`src/rtl/period_meter.sv`:
```
// ---------------------------------------------------------------------------
// period_meter
//
// Measures the spacing, in clk cycles, between rising edges of pulse_in.
// Each rising edge closes one measurement. The first edge after reset or
// timeout only arms the counter. Results go out on a valid/ready port.
// Overwriting an unconsumed result raises overrun. A gap longer than
// MAX_PERIOD raises timeout and drops lock.
//
// Parameters:
//   MAX_PERIOD  longest measurable period in clk cycles (>= 2)
//   N           counter/result width, $clog2(MAX_PERIOD+1)
//
// Ports:
//   clk       system clock
//   rst       synchronous active-high reset
//   pulse_in  pulse train to measure; only rising edges count
//   period    last measured period (registered)
//   valid     period holds an unconsumed measurement
//   ready     consumer accepts period when valid && ready
//   overrun   one-cycle pulse: an unconsumed measurement was overwritten
//   timeout   one-cycle pulse: no edge within MAX_PERIOD cycles
//   locked    at least one measurement since the last reset or timeout
//
// Build option:
//   PERIOD_METER_SYNC_EN  when defined, pulse_in passes through a two-flop
//                         synchronizer first (adds 2 cycles of latency,
//                         measured periods unchanged). When undefined,
//                         pulse_in must be synchronous to clk.
// ---------------------------------------------------------------------------
module period_meter #(
    parameter int MAX_PERIOD = 12_000_000,
    localparam int N = $clog2(MAX_PERIOD + 1)
) (
    input  logic         clk,
    input  logic         rst,
    input  logic         pulse_in,
    output logic [N-1:0] period,
    output logic         valid,
    input  logic         ready,
    output logic         overrun,
    output logic         timeout,
    output logic         locked
);

    localparam logic [N-1:0] MAX_CNT = N'(MAX_PERIOD);

    typedef enum logic {
        IDLE    = 1'b0,
        MEASURE = 1'b1
    } state_t;

    state_t       state, state_nxt;
    logic [N-1:0] cnt, cnt_nxt;
    logic [N-1:0] period_nxt;
    logic         valid_nxt;
    logic         overrun_nxt;
    logic         timeout_nxt;
    logic         locked_nxt;
    logic         load;

    logic         s;
    logic         s_prev;
    logic         edge_det;

`ifdef PERIOD_METER_SYNC_EN
    logic         sync_p0;
    logic         sync_p1;

    // Stage p0 -> p1: two-flop synchronizer. Both flops reset high so that
    // an input already high at reset release is not taken as an edge.
    always_ff @(posedge clk) begin
        if (rst) begin
            sync_p0 <= 1'b1;
            sync_p1 <= 1'b1;
        end else begin
            sync_p0 <= pulse_in;
            sync_p1 <= sync_p0;
        end
    end

    assign s = sync_p1;
`else
    assign s = pulse_in;
`endif

    // prev resets high: a level already high at reset release is not an edge.
    always_ff @(posedge clk) begin
        if (rst) begin
            s_prev <= 1'b1;
        end else begin
            s_prev <= s;
        end
    end

    assign edge_det = s & ~s_prev;

    always_ff @(posedge clk) begin
        if (rst) begin
            state   <= IDLE;
            cnt     <= '0;
            period  <= '0;
            valid   <= 1'b0;
            overrun <= 1'b0;
            timeout <= 1'b0;
            locked  <= 1'b0;
        end else begin
            state   <= state_nxt;
            cnt     <= cnt_nxt;
            period  <= period_nxt;
            valid   <= valid_nxt;
            overrun <= overrun_nxt;
            timeout <= timeout_nxt;
            locked  <= locked_nxt;
        end
    end

    always_comb begin
        state_nxt   = state;
        cnt_nxt     = cnt;
        load        = 1'b0;
        timeout_nxt = 1'b0;

        unique case (state)
            IDLE: begin
                if (edge_det) begin
                    // First edge only arms; counting starts at 1 so that a
                    // tick every P cycles later reads exactly P.
                    cnt_nxt   = N'(1);
                    state_nxt = MEASURE;
                end else begin
                    cnt_nxt = '0;
                end
            end
            MEASURE: begin
                // An edge at cnt == MAX_CNT is still a valid measurement,
                // so the edge test takes priority over the timeout test.
                if (edge_det) begin
                    load    = 1'b1;
                    cnt_nxt = N'(1);
                end else if (cnt == MAX_CNT) begin
                    timeout_nxt = 1'b1;
                    cnt_nxt     = '0;
                    state_nxt   = IDLE;
                end else begin
                    cnt_nxt = cnt + N'(1);
                end
            end
            default: begin
                state_nxt = IDLE;
                cnt_nxt   = '0;
            end
        endcase

        period_nxt = load ? cnt : period;

        // A load wins over a same-cycle accept: the old value is consumed
        // and the new one is presented, so valid stays high.
        if (load) begin
            valid_nxt = 1'b1;
        end else if (valid && ready) begin
            valid_nxt = 1'b0;
        end else begin
            valid_nxt = valid;
        end

        overrun_nxt = load & valid & ~ready;

        if (load) begin
            locked_nxt = 1'b1;
        end else if (timeout_nxt) begin
            locked_nxt = 1'b0;
        end else begin
            locked_nxt = locked;
        end
    end

endmodule
```
`config.mk`:
```
export PLATFORM = asap7
export DESIGN_NAME = period_meter
export DESIGN_NICKNAME = d
export VERILOG_FILES = /design/src/rtl/period_meter.sv
export SDC_FILE = /design/constraint.sdc
export NUM_CORES = 1
export LEC_CHECK = 0
export ABC_CLOCK_PERIOD_IN_PS = 220
export BUFFER_PORTS_ARGS = -buffer_cell BUFx4_ASAP7_75t_R
export CAP_MARGIN = 20
export CORE_ASPECT_RATIO = 1.2
export CORE_MARGIN = 2
export CORE_UTILIZATION = 52
export CORNER = BC
export CTS_CLUSTER_SIZE = 40
export DETAILED_ROUTE_END_ITERATION = 6
export PLACE_DENSITY = 0.87
export SETUP_SLACK_MARGIN = 2.0
export SYNTH_ARGS = -nofsm -noshare
export SYNTH_HDL_FRONTEND = slang
export SYNTH_SLANG_ARGS = --single-unit
```
`constraint.sdc`:
```
# times in ps, capacitances in fF
create_clock -name clk -period 220 [get_ports clk]
set_input_delay 44 -clock clk [delete_from_list [all_inputs] [get_ports clk]]
set_output_delay 44 -clock clk [all_outputs]
set_load 2 [all_outputs]
```
* Word level (Yosys, flattened, before mapping)
Index checks and enable logic that the tools add are counted.
Storage, ports and cells: output and inout port bits 28, word-level logic and storage cells 35, bits of input ports 4, register bits after elaboration 54
Cells by class: add/sub/neg operators 1, bitwise logic cells 6, mux-type cells 16, equality and inequality tests 1, reductions and logical operators 3
Operator list (number):
- 24-bit 2-to-1 mux | 2
- 24-bit case mux with 2 select lines | 1
- 24-bit by 1-bit adder with 24-bit output (second input constant) | 1
- 24-bit equality test (second input constant) | 1
- 1-bit 2-to-1 mux | 12
- 2-bit nonzero test | 2
- 1-bit bitwise AND | 3
- 1-bit inverter | 3
- 1-bit case mux with 2 select lines | 1
- 1-bit logical AND | 1

* Depth between registers and ports, before layout
Gate-level depths: netlist of the first run.
depth in word-level cells 6, gate-level depth with buffers 7, gate-level depth less buffers 5

* Worst setup path before layout of the first run
OpenSTA, ideal clock, no wires.
path type reg-to-reg, start point register cnt[2], end point register cnt[22], cell stages (with the launch flop) 6, slack -5.0 ps, library setup time 14.9 ps, required time 205.1 ps, data arrival time 210.0 ps, path buffers 0, period minus slack after synthesis 225.0 ps, cell sequence DFFHQNx1 -> OR4x2 -> OR4x2 -> OR4x1 -> XOR2x2 -> AND2x4
Between the ends: word-level cells in the longest chain between the ends 4, elaborated cells on any way between the ends 5, those cells by class 1 x add/sub; 1 x eq/ne; 3 x mux
RTL lines:
- from (decl) | line 54 | logic [N-1:0] cnt, cnt_nxt;
- from (signal assigned) | line 109 | cnt <= cnt_nxt;
- 24-bit by 1-bit adder with 24-bit output / 24-bit equality test (equally long branches) | line 146, 141
- 24-bit 2-to-1 mux * | line 141 | end else if (cnt == MAX_CNT) begin
- 24-bit 2-to-1 mux * | line 138 | if (edge_det) begin
- 24-bit case mux with 2 select lines * | line 124 | unique case (state)
Every way passes the cells marked *; elsewhere a longest branch is shown, timed or not. A chain may end at the register's enable or synchronous reset.

* Worst setup path in the final report of the first run
start point register cnt[4], end point register cnt[18]
The elaborated chain is that of the path after synthesis.

==> impl_metrics.toml, run 1 <==
[pwr]
ir_drop_uv = 7110
p_leak_nw = 29.3
cellPowerDensity_nw_per_um2 = 15400
power.total_mw = 0.624

[clock_tree]
cts_sinks = 54
cts.clk_slew.worst_paths_ps = 37
clockBufferDepth = 2
cts_buffers = 5
cts_max_level = 2
post_cts_resized = 0
cts_tree = "done"
clk_latency_ps = 44
cts-root-buf = "BUFx2"
post-cts-setup-buffers = 0
hold_buffers = 0

[critical_path]
r2r_slack_ps = 16
crit_cells = 6
crit_slowest_cell = "DFFHQNx1"
worstSetupPathType = "reg -> reg"
crit_top_cell = "OR4x1"
arrival_ps = 238
r2r-start = "cnt[4]"
startpoint_type = "flip-flop"
crit_start = "cnt[4]"
timing.rr.end = "cnt[18]"
rr_worst_depth = 6
cpLargestDelayFamily = "simple AND/OR/NAND/NOR gates"
cp.required_ps = 254
crit_fanout = 6
crit_buf_inv = 1
max_stage_delay_ps = 46
cp_cell_sequence = "OR4x1 -> OR4x2 -> BUFx3 -> OR4x1 -> NAND2x1 -> OA211x2"
end_kind = "flip-flop"

[job]
drv_cap = 0

[layout]
layoutNonFillerInstCount = 363
drive_gt1_share_pct = 38.2
stdcell_area_um2 = 40.5
synthToLayoutAreaGrowth_pct = 21.7
antenna_cells = 0
nNetsFinal = 304

[timing]
final_max_slew_viol_count = 0
skew_ps = 5.43
period_needed_ps = 204
tns_ps = 0
hold_viol_final = 0
slew_headroom_pct = 83.8
tightest_slew_ps = 52.0
fin_crit_sh_pct = 92.8
setup_ws_ps = 15.9
setup_viol = 0
rsz0062_at_grt = "false"
max_freq_mhz = 4900

[synth]
avgSynthCellArea_um2 = 0.134
dominantRegCellSynth = "DFFHQNx1"
yosysTopAreaCellShare_pct = 47.3
synth_xor_area_share_pct = 2.41
syn_area_um2 = 33.3
synthTopCellsByCount = "54 x DFFHQNx1, 35 x NAND2x1, 34 x INVx1"
ys_warn_count = 1
synth_nets = 253
seq_area_frac_synth_pct = 47.3
synth_comb_area_leader = "simple AND/OR/NAND/NOR gates"
synth_adder_area_share_pct = 0
synthTopCellsByArea = "DFFHQNx1 47%, NAND2x1 9.2%, OA211x2 9.1%"
synth_compound_area_share_pct = 12.3
synth_simple_gate_area_share_pct = 30.0
syn_inst = 249
ys_types = 28
yosysMostFrequentCell = "DFFHQNx1"
async_reset_ff_share_pct = 0
synth-seq-cells = 54
yosys.area.top_type = "DFFHQNx1"

[place]
dp_cells = 355
port_buffers = 31
post-dp-hpwl_um = 463
gp_congestion = 0.536
dp_slack_ps = 17.5
place_area_um2 = 39.5

[drt]
wl_um = 605
viasPerCell = 6.29
drcViolationCount = 0
vias = 2283
first_pass_iters = 3
drt_iter0_drc = 105
wl_per_cell_um = 1.67
ant_nets = 0

[worst_hold_path]
whs_path_depth = 2
hp-class = "in -> reg"
min-delay-start = "rst"
hold_end = "state"

[die]
die-area_um2 = 144
rows = 31
coreArea_um2 = 60.6
die_h_um = 12.8
die_x_um = 11.3
ios = 32
start_util_pct = 54.9

[global_routing]
grt_pass1_vias = 2212
grt_pass1_wl_um = 1010
grt_overflow = 0
grt_max_degree = 29
grt.total_usage_pct = 5.28

[status]
outcome = "finished clean"
-- logic make-up after synthesis --
logic type,count (synthesis)
AND/OR/NAND/NOR,107
AO/OA/AOI/OAI,35
flip-flops,54
buffers and inverters,48
XOR/XNOR,5
-- per-stage QoR --
stage / utilization, % / hold slack, ps
after floorplan: - / 38.7
after global placement: 65.2 / 47.3
after detailed placement: 65.2 / 47.1
after CTS: 66.8 / 7.31
after global routing: 66.8 / 5.69
final: 66.8 / 7.55
-- routing by layer --
layer | GRT usage [%] | routed length [um] | part of all wire [%] | vias to the layer above
M4 | 1.13 | 40 | 6.6 | 23
M2 | 11.4 | 236 | 39 | 1208
M5 | 1.50 | 15 | 2.5 | 0
M7 | 0 | 0 | 0 | -
M3 | 11.4 | 312 | 52 | 110
M1 | - | - | - | 942
M6 | 0 | 0 | 0 | 0
-- cell usage in the layout (no fill, tap or decap) --
cell type / instances
DFFHQNx2: 1
BUFx6f: 1
NAND3x1: 1
AND5x1: 4
AND2x4: 1
OR4x1: 6
OR3x1: 12
OAI21x1: 6
OA211x2: 26
BUFx2: 6
AND4x1: 5
BUFx24: 1
DFFHQNx1: 53
BUFx3: 26
OR3x4: 1
OR2x2: 4
NAND2x1: 35
OR2x4: 2
NOR2x1: 6
AOI21x1: 1
INVx1: 34
BUFx4: 31
AND3x2: 1
AO33x2: 1
AND3x1: 22
OR5x1: 1
AND2x2: 4
XOR2x2: 5
INVx3: 1
OR4x2: 2
OA21x2: 1
-- worst max path at each step --
| stage | endpoint |
|---|---|
| 6_report | cnt[18] |
| 5_1_grt | cnt[18] |
| 4_1_cts | cnt[18] |
| 3_5_place_dp | cnt[22] |
| 3_3_place_gp | cnt[18] |
| 2_1_floorplan | cnt[22] |
-- report_power, final --
| part | leakage [nW] | internal (mW) | switching [mW] | total, mW |
|---|---|---|---|---|
| combinational | 19.6 | 0.0137 | 0.0144 | 0.0282 |
| sequential | 8.92 | 0.373 | 0.00149 | 0.375 |
| clock | 0.766 | 0.100 | 0.121 | 0.221 |
| total | 29.3 | 0.487 | 0.137 | 0.624 |
-- layout make-up --
class	instances	area, um2
Tap cell	62	1.81
Fill cell	288	20.1
Inverter	34	1.49
Sequential cell	54	15.8
Clock buffer	7	0.875
Multi-Input combinational cell	147	14.9
Clock inverter	1	0.0729
Timing Repair Buffer	58	5.58
-- registers in the layout, indices dropped and copies added, names as in the netlist --
register and count:
cnt 24, period 24, locked 1, overrun 1
s_prev 1, state 1, timeout 1, valid 1
Note: power is estimated with default switching activity, not from simulation.
==> inputs of run 2 (changes only) <==
- ABC_CLOCK_PERIOD_IN_PS: 220 -> 250
- CORE_UTILIZATION: 52 -> 55
- CTS_CLUSTER_SIZE: 40 -> 12
- PLACE_DENSITY: 0.87 -> 0.88
- clock period: 220 -> 250 ps (I/O delays scaled with it)
==> run 2 against run 1 <==
Net effect: wire length decreased by 8.3%; sequential power decreased by 12%; hold slack improved by 7.8 ps; critical path depth unchanged; clock-buffer cell count increased by 1; via count decreased by 2.1%; sequential share of layout area increased by 1.6 points; first-iteration DRC count decreased by 54%; power decreased by 19%; fmax decreased by 8.5%; clock skew decreased by 1.7 ps; critical endpoint unchanged; highest routed layer unchanged.
==> impl_metrics.toml, run 2 (synthesis results as in run 1) <==
[timing]
final_max_slew_viol_count = 0
skew_ps = 3.74
tightest_slew_ps = 57.1
slew_headroom_pct = 82.2
hold_viol_final = 0
period_needed_ps = 223
fin_crit_sh_pct = 89.2
max_freq_mhz = 4480
rsz0062_at_grt = "false"
setup_ws_ps = 27.0
setup_viol = 0
tns_ps = 0

[global_routing]
grt.total_usage_pct = 4.93
grt_pass1_wl_um = 900
grt_overflow = 0
grt_max_degree = 29
grt_pass1_vias = 1980

[die]
die_h_um = 12.5
rows = 30
die-area_um2 = 139
ios = 32
coreArea_um2 = 56.9
die_x_um = 11.1
start_util_pct = 58.5

[drt]
viasPerCell = 6.46
ant_nets = 0
wl_um = 555
wl_per_cell_um = 1.60
first_pass_iters = 3
drt_iter0_drc = 48
drcViolationCount = 0
vias = 2235

[place]
dp_slack_ps = 27.8
post-dp-hpwl_um = 435
gp_congestion = 0.527
dp_cells = 338
port_buffers = 31

[critical_path]
max_stage_delay_ps = 56
r2r_slack_ps = 27
arrival_ps = 257
crit_top_cell = "OR4x2"
cp-endpoint = "cnt[18]"
crit_fanout = 8
startpoint_type = "flip-flop"
worstSetupPathType = "reg -> reg"
end_kind = "flip-flop"
rr_worst_depth = 6
cp_cell_sequence = "OR4x2 -> OR4x2 -> BUFx3 -> OR4x1 -> NAND2x1 -> OA211x2"
crit_slowest_cell = "DFFHQNx1"
crit_start = "cnt[2]"
cp.required_ps = 284
timing.rr.end = "cnt[18]"
r2r-start = "cnt[2]"

[layout]
fin_util_pct = 68.2
final_cell_mix = "54 x DFFHQNx1, 35 x NAND2x1, 34 x INVx1"
antenna_cells = 0
reg_top3 = "cnt (24), period (24)"
drive_gt1_share_pct = 34.6
layout_commonest_cell = "DFFHQNx1"
layoutNonFillerInstCount = 346
nFillCells = 286
nNetsFinal = 289
synthToLayoutAreaGrowth_pct = 16.6

[clock_tree]
post_cts_resized = 0
clk_latency_ps = 42
cts_buffers = 5
post-cts-setup-buffers = 0
cts_tree = "done"
clockBufferDepth = 2
cts_max_level = 2
hold_buffers = 0
cts.clk_slew.worst_paths_ps = 33
cts-root-buf = "BUFx2"
cts_sinks = 54

[job]
drv_cap = 0

[pwr]
ir_drop_uv = 2810
power.total_mw = 0.508
p_leak_nw = 26.7
cellPowerDensity_nw_per_um2 = 13100

[worst_hold_path]
whs_path_depth = 2
hp-class = "in -> reg"

[status]
outcome = "finished clean"
## run 2: cell count changes in the layout (fill, tap and decap cells not counted), sizes merged
cell,previous run,this run
BUF,65,51
INV,35,34
## run 2: stage by stage
step | cell area [um2] | hold WS (ps)
2_1_floorplan | 33.3 | 44.7
3_3_place_gp | 38.1 | 47.8
3_5_place_dp | 38.1 | 48.2
4_1_cts | 38.8 | 14.7
5_1_grt | 38.8 | 12.7
6_report | 38.8 | 15.4
## run 2: critical path, delay by kind of cell (launching register included)
kind	cells	cell delay [ps]
compound gates	1	21
buf+inv	1	18
simple gates	4	119
flops	1	56
## run 2: worst min path at each step
stage / to / slack [ps] / from
floorplan: state / 45 / rst
finish: state / 15 / rst
CTS: state / 15 / rst
global placement: cnt[0] / 48 / s_prev
detailed placement: cnt[0] / 48 / s_prev
global route: state / 13 / rst
## run 2: layout make-up
cell class | count | area [um2] | share of cell area (%)
flip-flops and latches | 54 | 15.7 | 40.6
multi-input cells | 147 | 14.9 | 38.3
clock buffers | 8 | 0.714 | 1.84
well taps | 60 | 1.75 | 4.51
repair buffers | 43 | 4.21 | 10.9
inverters | 34 | 1.49 | 3.83
## run 2: report_power, final
group	switching [mW]	leakage (nW)	internal [mW]
clock network	0.0989	0.478	0.0561
registers	0.00176	8.88	0.328
logic	0.0119	17.4	0.0111
total	0.113	26.7	0.395
## run 2: layer usage
| metal | routed length [um] | global-route usage (%) |
|---|---|---|
| M7 | 0 | 0 |
| M6 | 0 | 0 |
| M5 | 21 | 1.84 |
| M4 | 35 | 1.09 |
| M3 | 275 | 10.0 |
| M2 | 223 | 10.9 |
==> inputs of run 3 (changes only) <==
- CAP_MARGIN: 20 -> unset
- GPL_TIMING_DRIVEN: unset -> 0
==> run 3 against run 2 <==
Net effect: clock power is 16% higher; die area did not move; critical path depth is 1 lower; power increased by 5.2%; register-to-register slack got worse by 14 ps; critical path type unchanged.
==> impl_metrics.toml, run 3 (synthesis results as in run 1) <==
[status]
outcome = "finished clean"

[critical_path]
cp.required_ps = 285
crit_fanout = 8
startpoint_type = "flip-flop"
worstSetupPathType = "reg -> reg"
crit_start = "cnt[2]"
end_kind = "flip-flop"
r2r-start = "cnt[2]"
arrival_ps = 272

[timing]
period_needed_ps = 237
slew_headroom_pct = 85.5
rsz0062_at_grt = "false"
setup_viol = 0
holdWs_ps = 16.7
fin_crit_sh_pct = 94.8
hold_viol_final = 0
max_freq_mhz = 4220
tns_ps = 0
setup_ws_ps = 13.0
tightest_slew_ps = 46.3
final_max_slew_viol_count = 0
skew_ps = 4.68

[die]
die_x_um = 11.1
coreArea_um2 = 56.9
ios = 32
start_util_pct = 58.5
die-area_um2 = 139
rows = 30
die_h_um = 12.5

[layout]
antenna_cells = 0
nNetsFinal = 291
final_cell_mix = "54 x DFFHQNx1, 35 x NAND2x1, 34 x INVx1"
seq_area_um2 = 15.7
reg_top3 = "cnt (24), period (24)"
layoutNonFillerInstCount = 347
synthToLayoutAreaGrowth_pct = 17.3
nFillCells = 292
drive_gt1_share_pct = 34.8
multiInputGateArea_um2 = 14.9
stdcell_area_um2 = 39.0
layout_commonest_cell = "DFFHQNx1"

[global_routing]
grtUsagem2_pct = 10.8
grt_overflow = 0
use_m4_pct = 1.21
top_usage_layer = "M3"
grt.total_usage_pct = 5.19
grt_max_degree = 16
grt_pass1_wl_um = 942
grt_pass1_vias = 2063
grt_use_m3_pct = 11.5

[drt]
first_pass_iters = 6
ant_nets = 0
drcViolationCount = 0
vias = 2264
drt_iter0_drc = 91
wl_per_cell_um = 1.71
viasPerCell = 6.52
wl_um = 592

[clock_tree]
cts_tree = "done"
cts_buffers = 5
post_cts_resized = 0
cts.clk_slew.worst_paths_ps = 33
cts-root-buf = "BUFx2"
clockBufferDepth = 2
cts_sinks = 54
cts_max_level = 2
post-cts-setup-buffers = 0
clk_latency_ps = 42
hold_buffers = 0

[worst_hold_path]
hp-class = "in -> reg"
min-delay-start = "rst"

[place]
post-dp-hpwl_um = 449
place_area_um2 = 38.2
port_buffers = 31
gp_congestion = 0.530
dp_cells = 340
dp_slack_ps = 14.8

[pwr]
p_leak_nw = 26.6
cellPowerDensity_nw_per_um2 = 13700
ir_drop_uv = 4150

[job]
drv_cap = 0
## run 3: cell count changes in the layout (fill, tap and decap cells not counted)
cell    previous run  this run
BUFx12             0         2
BUFx2              5        16
BUFx3             12         1
BUFx4f             3         1
BUFx6f             0         1
## run 3: layout make-up
type	instances	area share [%]
Sequential cell	54	40.4
Multi-Input combinational cell	147	38.1
Timing Repair Buffer	31	8.11
Tap cell	60	4.49
Inverter	34	3.81
Buffer	14	2.95
Clock buffer	7	2.13
## run 3: critical path, stage by stage, from the launching register on
cell,delay [ps]
DFFHQNx1,57
OR4x2,46
OR4x2,43
OR4x1,39
XOR2x2,29
AND2x4,13
## run 3: final timing paths
path         slack, ps      end  cells past startpoint
min reg2reg         51   cnt[0]                      1
max reg2reg         13  cnt[22]                      5
max                 13  cnt[22]                      5
min                 17    state                      2
## run 3: where the power goes
group          internal [mW]  switching [mW]
clock network         0.0819          0.0984
logic                 0.0120          0.0124
registers              0.328         0.00173
## run 3: per-stage QoR
step	utilization [%]	total power [mW]
floorplan	-	0.359
global placement	67.1	0.367
detailed placement	67.1	0.367
CTS	68.6	0.535
global route	68.6	0.546
finish	68.6	0.535
## run 3: metal layers
layer | vias up | share of wire [%] | wire (um)
M7 | - | 0 | 0
M6 | 0 | 0 | 0
M5 | 0 | 2.4 | 14
M4 | 28 | 6.4 | 38
M3 | 127 | 53 | 314
M2 | 1194 | 38 | 224
M1 | 915 | - | -
